==> src/rtl/encoder_pipe_sv.sv <==
`default_nettype none
// ============================================================================
// encoder_pipe_sv : N-to-W encoder (strict / priority / round-robin modes)
//                   with one valid/ready output stage and saturating error count
// Rev 1.0
// ============================================================================
module encoder_pipe_sv #(
   parameter  int N          = 10,
   parameter  int HIGH_FIRST = 0,
   parameter  int CNT_W      = 16,
   localparam int W          = $clog2(N + 1)
) (
   input  logic             iCLK,
   input  logic             iRST,
   input  logic [1:0]       iMODE,
   input  logic             iVALID,
   output logic             oREADY,
   input  logic [N-1:0]     iIN,
   output logic             oVALID,
   input  logic             iREADY,
   output logic [W-1:0]     oOUT,
   output logic             oHIT,
   output logic             oERR,
   output logic [CNT_W-1:0] oERRCNT
);

   localparam logic [W-1:0] NULL_CODE = '1;
   localparam logic [W-1:0] LAST_IDX  = W'(N - 1);

   logic             valid_q;
   logic [W-1:0]     out_q, out_d;
   logic             hit_q, hit_d;
   logic             err_q, err_d;
   logic [CNT_W-1:0] cnt_q;
   logic [W-1:0]     ptr_q, ptr_d;

   logic             accept;
   logic             any_set, multi_set, rr_found;
   logic [W-1:0]     lo_idx, hi_idx, rr_idx;

   // One scan finds lowest, highest and first-at-or-above-pointer set bits.
   always_comb begin
      any_set   = 1'b0;
      multi_set = 1'b0;
      rr_found  = 1'b0;
      lo_idx    = NULL_CODE;
      hi_idx    = NULL_CODE;
      rr_idx    = NULL_CODE;
      for (int i = N - 1; i >= 0; i--) begin
         if (iIN[i]) begin
            lo_idx = W'(i);
            if (i >= int'(ptr_q)) begin
               rr_idx   = W'(i);
               rr_found = 1'b1;
            end
         end
      end
      for (int i = 0; i < N; i++) begin
         if (iIN[i]) begin
            multi_set = multi_set | any_set;
            any_set   = 1'b1;
            hi_idx    = W'(i);
         end
      end
      // Nothing at or above the pointer: wrap to the lowest set bit.
      if (!rr_found) begin
         rr_idx = lo_idx;
      end
   end

   always_comb begin
      out_d = NULL_CODE;
      hit_d = any_set;
      err_d = 1'b0;
      ptr_d = ptr_q;
      case (iMODE)
         2'b00: begin
            err_d = !any_set || multi_set;
            if (any_set && !multi_set) begin
               out_d = lo_idx;
            end
         end
         2'b10: begin
            out_d = rr_idx;
            if (any_set) begin
               ptr_d = (rr_idx == LAST_IDX) ? '0 : rr_idx + 1'b1;
            end
         end
         default: begin
            out_d = (HIGH_FIRST != 0) ? hi_idx : lo_idx;
         end
      endcase
   end

   assign oREADY = !valid_q || iREADY;
   assign accept = iVALID && oREADY;

   always_ff @(posedge iCLK) begin
      if (iRST) begin
         valid_q <= 1'b0;
         out_q   <= NULL_CODE;
         hit_q   <= 1'b0;
         err_q   <= 1'b0;
         cnt_q   <= '0;
         ptr_q   <= '0;
      end else if (accept) begin
         valid_q <= 1'b1;
         out_q   <= out_d;
         hit_q   <= hit_d;
         err_q   <= err_d;
         ptr_q   <= ptr_d;
         if (err_d && !(&cnt_q)) begin
            cnt_q <= cnt_q + 1'b1;
         end
      end else if (iREADY) begin
         valid_q <= 1'b0;
      end
   end

   assign oVALID  = valid_q;
   assign oOUT    = out_q;
   assign oHIT    = hit_q;
   assign oERR    = err_q;
   assign oERRCNT = cnt_q;

endmodule
`default_nettype wire

==> config.mk <==
export PLATFORM = ihp-sg13g2
export DESIGN_NAME = encoder_pipe_sv
export DESIGN_NICKNAME = d
export VERILOG_FILES = /design/src/rtl/encoder_pipe_sv.sv
export SDC_FILE = /design/constraint.sdc
export NUM_CORES = 1
export LEC_CHECK = 0
export BUFFER_PORTS_ARGS = -buffer_cell sg13g2_buf_4
export CORE_MARGIN = 17
export CORE_UTILIZATION = 28
export CTS_BUF_LIST = sg13g2_buf_2
export DETAILED_ROUTE_END_ITERATION = 10
export SLEW_MARGIN = 20
export SYNTH_ARGS = -nofsm -noshare
export SYNTH_HDL_FRONTEND = slang
export SYNTH_SLANG_ARGS = --single-unit
==> constraint.sdc <==
create_clock -name iCLK -period 2.3 [get_ports iCLK]
set_clock_uncertainty 0.05 [all_clocks]
set_input_delay 0.115 -clock iCLK [delete_from_list [all_inputs] [get_ports iCLK]]
set_output_delay 0.115 -clock iCLK [all_outputs]
set_load 0.01 [all_outputs]
==> impl_metrics.csv, run 1 <==
group,metric,value,unit
status,status,"finished clean",
sta,final-setup-viol-count,0,
route,wirelength_metal2,3.98,mm
sta,rsz0062_at_grt,"no",
min_path,hold_path_depth,3,
critical_path,crit_path_top_delay_cell,"dfrbpq_1",
cells_and_area,drive_gt1_frac,0.145,
route,wl_metal4,262,um
route,wl_per_cell,22.8,um
route,vias,2013,
cells_and_area,nNetsFinal,349,
placement,gp_congestion,0.481,
flow_run,cap_violations,0,
cells_and_area,final_common_cell,"buf_4",
critical_path,crit_arrival,1900,ps
placement,dp_hpwl,6.18,mm
critical_path,critPathCaptureType,"flop",
critical_path,rr_startpoint,"oERRCNT[1]",
floorplanning,io-pin-count,40,
placement,placed_cell_area,4280,um^2
floorplanning,n_tap_cell,0,
pwr,irDropWorstVdd,1.72,mV
sta,final_max_slew_viol_count,0,
clock_tree,worst_skew_pair.late_latency,210,ps
critical_path,r2r_end,"oERRCNT[2]",
clock_tree,cts_setup_buffers,0,
floorplanning,core-area,12300,um^2
sta,drv_fanout,0,
critical_path,r2r_slack,430,ps
critical_path,slowest_delay,270,ps
critical_path,r2r_cells,8,
synthesis,ys_seq_area_frac,0.376,
cells_and_area,finalCoreUtilization,0.356,
sta,fin_crit,1870,ps
sta,post-route-period-util,0.813,
sta,worst_slew_pin_slew,325,ps
global_route,grtUsageTotal,0.0491,
synthesis,synth_warnings,1,
global_route,first_global_vias,2028,
placement,port_buffers,39,
global_route,gr-total-overflow,0,
cells_and_area,area_growth,23.8,%
route,route.detailed.drc,0,
global_route,grt_max_degree,9,
cells_and_area,design_area,4360,um^2
synthesis,ys_ff_latch,27,
critical_path,path_class,"reg2reg",
min_path,holdPathEnd,"oVALID",
cells_and_area,final_cell_mix,"39 x buf_4, 28 x nor2_1, 27 x dfrbpq_1, 27 x tiehi",
synthesis,netlist_area,3520,um^2
synthesis,synth.distinct_cells,31,
floorplanning,fp.dieArea,21400,um^2
cells_and_area,antenna_cells,0,
pwr,power_density,211,nW/um^2
route,wl_metal3,3.31,mm
route,final_antenna_net_count,0,
sta,hold-worst-slack,108,ps
clock_tree,root_buffer,"buf_2",
clock_tree,numCtsBuffers,5,
clock_tree,clkSlewWorstSetupHoldPaths,70,ps
critical_path,cp_common_cell,"and4_1",
critical_path,critPathBufInv,1,
clock_tree,cts.sinks,27,
synthesis,avgSynthCellArea,13.7,um^2
floorplanning,die_y,146,um
sta,relSlewSlack,0.871,
floorplanning,start_util,0.287,
min_path,hold_path.class,"in2reg",
route,wirelength,7.56,mm
sta,max_freq,0.535,GHz
synthesis,synth_top_flop_cell,"dfrbpq_1",
pwr,power,0.921,mW
critical_path,startpoint_type,"flop",
route,vias_per_cell,6.06,
global_route,antenna_found_initial,0,
route,drtIter0Drc,180,
floorplanning,die_w,146,um
sta,tns,0,ps
critical_path,critPathTopFamily,"simple AND/OR/NAND/NOR gates",
sta,hold_viol,0,
synthesis,synth_cells,257,
global_route,grt_pass1_wl,12.2,mm
critical_path,crit_fanout,8,
critical_path,crit_chain,"and4_1, and3_1, and4_1, nand4_1, nand3_1, buf_1, o21ai_1, a21oi_1",
clock_tree,clock_tree.buffer_depth,2,
clock_tree,cts_tree,"built",
route,first_pass_iters,4,
min_path,min_from,"iREADY",
pwr,p_leak,508,nW
critical_path,required,2330,ps
clock_tree,htreeDepth,2,
floorplanning,rows,29,
[state kept, by name (all words and copies together) (netlist names)]
name and cells:
oERR 1, oHIT 1, oOUT 4, oERRCNT 16
oVALID 1, ptr_q 4
[final cells by class]
| cell class | instances | area (um^2) |
|---|---|---|
| multi-input combinational | 201 | 2010 |
| inverter | 19 | 103 |
| timing repair buffer | 52 | 679 |
| fill | 829 | 7900 |
| clock buffer | 5 | 45.4 |
| sequential | 27 | 1320 |
| clock inverter | 1 | 5.44 |
| tie | 27 | 196 |
[what timing repair did]
item                      in CTS  in global routing
resized for setup              0                  0
hold endpoints to repair       2                  1
hold buffers                   1                  1
[worst register-to-register path, stage by stage, from the launching register on]
cell      delay (ps)
dfrbpq_1         270
and4_1           230
and3_1           170
and4_1           200
nand4_1          270
nand3_1          170
buf_1            200
o21ai_1          110
a21oi_1           70
[cells by family after synthesis]
group | synth area share
AOI/OAI and AO/OA | 0.192
muxes | 0.0258
DFF | 0.376
xor gates and xnor gates | 0.0495
buffers and inverters | 0.0520
other | 0.00206
and+or+nand+nor | 0.303
[how the worst max path moves through the flow]
stage / start / cells after the start / end / slack (ps)
4_1_cts: oERRCNT[1] / 8 / oERRCNT[2] / 420
5_1_grt: oERRCNT[1] / 8 / oERRCNT[2] / 270
2_1_floorplan: oERRCNT[1] / 8 / oERRCNT[2] / 840
3_5_place_dp: oERRCNT[1] / 8 / oERRCNT[2] / 470
3_3_place_gp: oERRCNT[1] / 8 / oERRCNT[3] / 480
6_report: oERRCNT[1] / 8 / oERRCNT[2] / 430
[cells in the mapped netlist (2+ instances only)]
cell / n / area (um^2)
o21ai_1: 24 / 218
buf_1: 7 / 50.8
or2_1: 3 / 27.2
nor2_1: 28 / 203
xnor2_1: 3 / 43.5
and2_1: 7 / 63.5
a21o_1: 5 / 63.5
nor2b_1: 5 / 45.4
and4_1: 3 / 43.5
nor3_1: 4 / 36.3
a22oi_1: 7 / 75.9
dfrbpq_1: 27 / 1320
nor4_1: 2 / 21.8
buf_4: 2 / 29.0
mux2_1: 5 / 90.7
or3_1: 7 / 88.9
xor2_1: 9 / 131
inv_1: 19 / 103
nand2_1: 23 / 167
and3_1: 2 / 25.4
nand2b_1: 9 / 81.6
a221oi_1: 7 / 102
nand4_1: 9 / 98.0
a21oi_1: 24 / 218
nand3_1: 10 / 90.7
[where the power goes]
group / internal [mW] / total, mW / switching [mW]
logic: 0.0598 / 0.136 / 0.0763
registers: 0.637 / 0.644 / 0.00688
clock network: 0.0452 / 0.141 / 0.0955
[per-stage QoR]
| step | worst slack [ps] | std cells |
|---|---|---|
| 6_report | 429 | 332 |
| 3_3_place_gp | 482 | 324 |
| 3_5_place_dp | 466 | 324 |
| 2_1_floorplan | 843 | 283 |
| 4_1_cts | 422 | 331 |
| 5_1_grt | 274 | 332 |
[metal layers]
layer,share of wire,up-vias,track usage
Metal5,0,-,0
Metal3,0.44,52,0.0760
Metal4,0.035,0,0
Metal2,0.53,913,0.126
Metal1,-,1048,-
(Power assumes the default switching activity.)
==> inputs of run 2 (changes only) <==
==> constraint.sdc (replaced) <==
create_clock -name iCLK -period 1.5 [get_ports iCLK]
set_clock_uncertainty 0.05 [all_clocks]
set_input_delay 0.075 -clock iCLK [delete_from_list [all_inputs] [get_ports iCLK]]
set_output_delay 0.075 -clock iCLK [all_outputs]
set_load 0.01 [all_outputs]
==> impl_metrics.csv, run 2 (synthesized netlist as in run 1, its figures left out) <==
group,metric,value,unit
cells_and_area,drive_gt1_frac,0.154,
clock_tree,htreeDepth,2,
critical_path,cp_common_cell,"and4_1",
critical_path,crit_arrival,1490,ps
flow_run,cap_violations,0,
cells_and_area,antenna_cells,0,
cells_and_area,design_area,4630,um^2
sta,post-route-period-util,0.965,
route,route.detailed.drc,0,
global_route,first_global_vias,2058,
floorplanning,n_tap_cell,0,
global_route,antenna_found_initial,0,
floorplanning,die_w,146,um
cells_and_area,final_common_cell,"buf_4",
status,status,"finished clean",
sta,relSlewSlack,0.862,
cells_and_area,nNetsFinal,381,
global_route,gr-total-overflow,0,
route,vias,2093,
min_path,hold_path_depth,3,
clock_tree,cts_tree,"built",
pwr,irDropWorstVdd,4.20,mV
sta,drv_fanout,0,
critical_path,rr_startpoint,"oERRCNT[0]",
pwr,p_leak,495,nW
floorplanning,fp.dieArea,21400,um^2
placement,dp_hpwl,6.32,mm
sta,worst_slew_pin_slew,347,ps
route,vias_per_cell,5.75,
clock_tree,worst_skew_pair.late_latency,220,ps
placement,port_buffers,39,
floorplanning,die_y,146,um
critical_path,critPathBufInv,2,
min_path,holdPathEnd,"oVALID",
route,wl_per_cell,21.4,um
cells_and_area,fillCellCount,810,
critical_path,path_depth,9,
pwr,power_density,310,nW/um^2
route,first_pass_iters,4,
cells_and_area,largest_reg_flops,16,
route,wirelength,7.79,mm
critical_path,crit_chain,"and4_1, and3_1, and4_1, nand4_1, nand3_1, buf_4, buf_1, or3_1, a21oi_1",
clock_tree,root_buffer,"buf_2",
critical_path,critPathTopFamily,"simple AND/OR/NAND/NOR gates",
critical_path,r2r_end,"oERRCNT[2]",
sta,rsz0062_at_grt,"yes",
placement,gp_congestion,0.503,
sta,final_max_slew_viol_count,0,
critical_path,r2r_cells,9,
critical_path,path_class,"reg2reg",
sta,hold_viol,0,
clock_tree,cts.sinks,27,
sta,final-setup-viol-count,0,
sta,max_freq,0.691,GHz
floorplanning,start_util,0.287,
floorplanning,core-area,12300,um^2
pwr,power,1.44,mW
min_path,hold_path.class,"in2reg",
cells_and_area,area_growth,31.4,%
critical_path,slowest_delay,200,ps
floorplanning,rows,29,
route,final_antenna_net_count,0,
critical_path,critPathCaptureType,"flop",
global_route,grt_pass1_wl,12.6,mm
global_route,grtUsageTotal,0.0508,
placement,placed_cell_area,4460,um^2
sta,fin_crit,1450,ps
clock_tree,clkSlewWorstSetupHoldPaths,70,ps
clock_tree,numCtsBuffers,5,
floorplanning,io-pin-count,40,
critical_path,required,1550,ps
critical_path,startpoint_type,"flop",
cells_and_area,final_cell_mix,"40 x buf_4, 39 x buf_1, 28 x nor2_1",
critical_path,r2r_slack,50,ps
clock_tree,clock_tree.buffer_depth,2,
global_route,grt_max_degree,9,
critical_path,crit_path_top_delay_cell,"dfrbpq_1",
min_path,min_from,"iREADY",
critical_path,crit_fanout,6,
route,drtIter0Drc,98,
run 2: cell types whose count changed in the layout (fill, tap and decap cells not counted), sizes merged:
cell / delta
buf: +32
run 2: repair_timing:
action                                  4_1_cts  5_1_grt
hold buffers                                  2        0
endpoints found under the setup margin        5       14
gates resized for setup                       1        7
hold endpoints to repair                      4        0
setup buffers                                 0        7
pin swaps                                     1        4
run 2: worst max-delay path by stage:
| stage | startpoint | end | slack [ps] |
|---|---|---|---|
| 2_1_floorplan | oERRCNT[1] | oERRCNT[2] | 40 |
| 3_3_place_gp | iIN[0] | oOUT[1] | 0.4 |
| 3_5_place_dp | iIN[5] | oOUT[0] | -40 |
| 4_1_cts | oERRCNT[2] | oERRCNT[2] | 2 |
| 5_1_grt | oERRCNT[3] | oERRCNT[2] | -60 |
| 6_report | oERRCNT[0] | oERRCNT[2] | 50 |
run 2: report_power, final:
part | total (mW) | internal, mW | switching, mW
clock network | 0.222 | 0.0694 | 0.152
logic | 0.226 | 0.105 | 0.122
registers | 0.988 | 0.977 | 0.0107
run 2: area by class of cell:
cell class                      instances  area, um^2  area share
Clock inverter                          1        5.44     0.00118
Sequential cell                        27        1330       0.287
Inverter                               19         103      0.0223
Clock buffer                            5        45.4     0.00980
Tie cell                               27         196      0.0423
Multi-Input combinational cell        201        2010       0.435
Timing Repair Buffer                   84         938       0.203
run 2: metrics by stage:
step	setup TNS, ps	util	std cells	hold slack [ps]	worst slack, ps
after global placement	0	0.364	349	174	0.420
after global routing	-240	0.378	364	45.4	-56.3
after CTS	0	0.371	357	57.9	1.67
after detailed placement	-76.5	0.364	349	180	-44.5
final	0	0.378	364	68.1	52.5
after floorplan	0	-	283	128	42.6
run 2: metal layers:
metal | global-route usage | wire length, um | vias to the layer above
Metal2 | 0.130 | 4170 | 938
Metal1 | - | - | 1111
Metal4 | 0 | 188 | 2
Metal5 | 0 | 4 | -
Metal3 | 0.0793 | 3420 | 42
run 2: worst reg2reg max path, stage delays in order, from the launching register on:
cell      delay [ps]
dfrbpq_1         200
and4_1           180
and3_1           160
and4_1           180
nand4_1          130
nand3_1           80
buf_4            120
buf_1             90
or3_1             80
a21oi_1           60
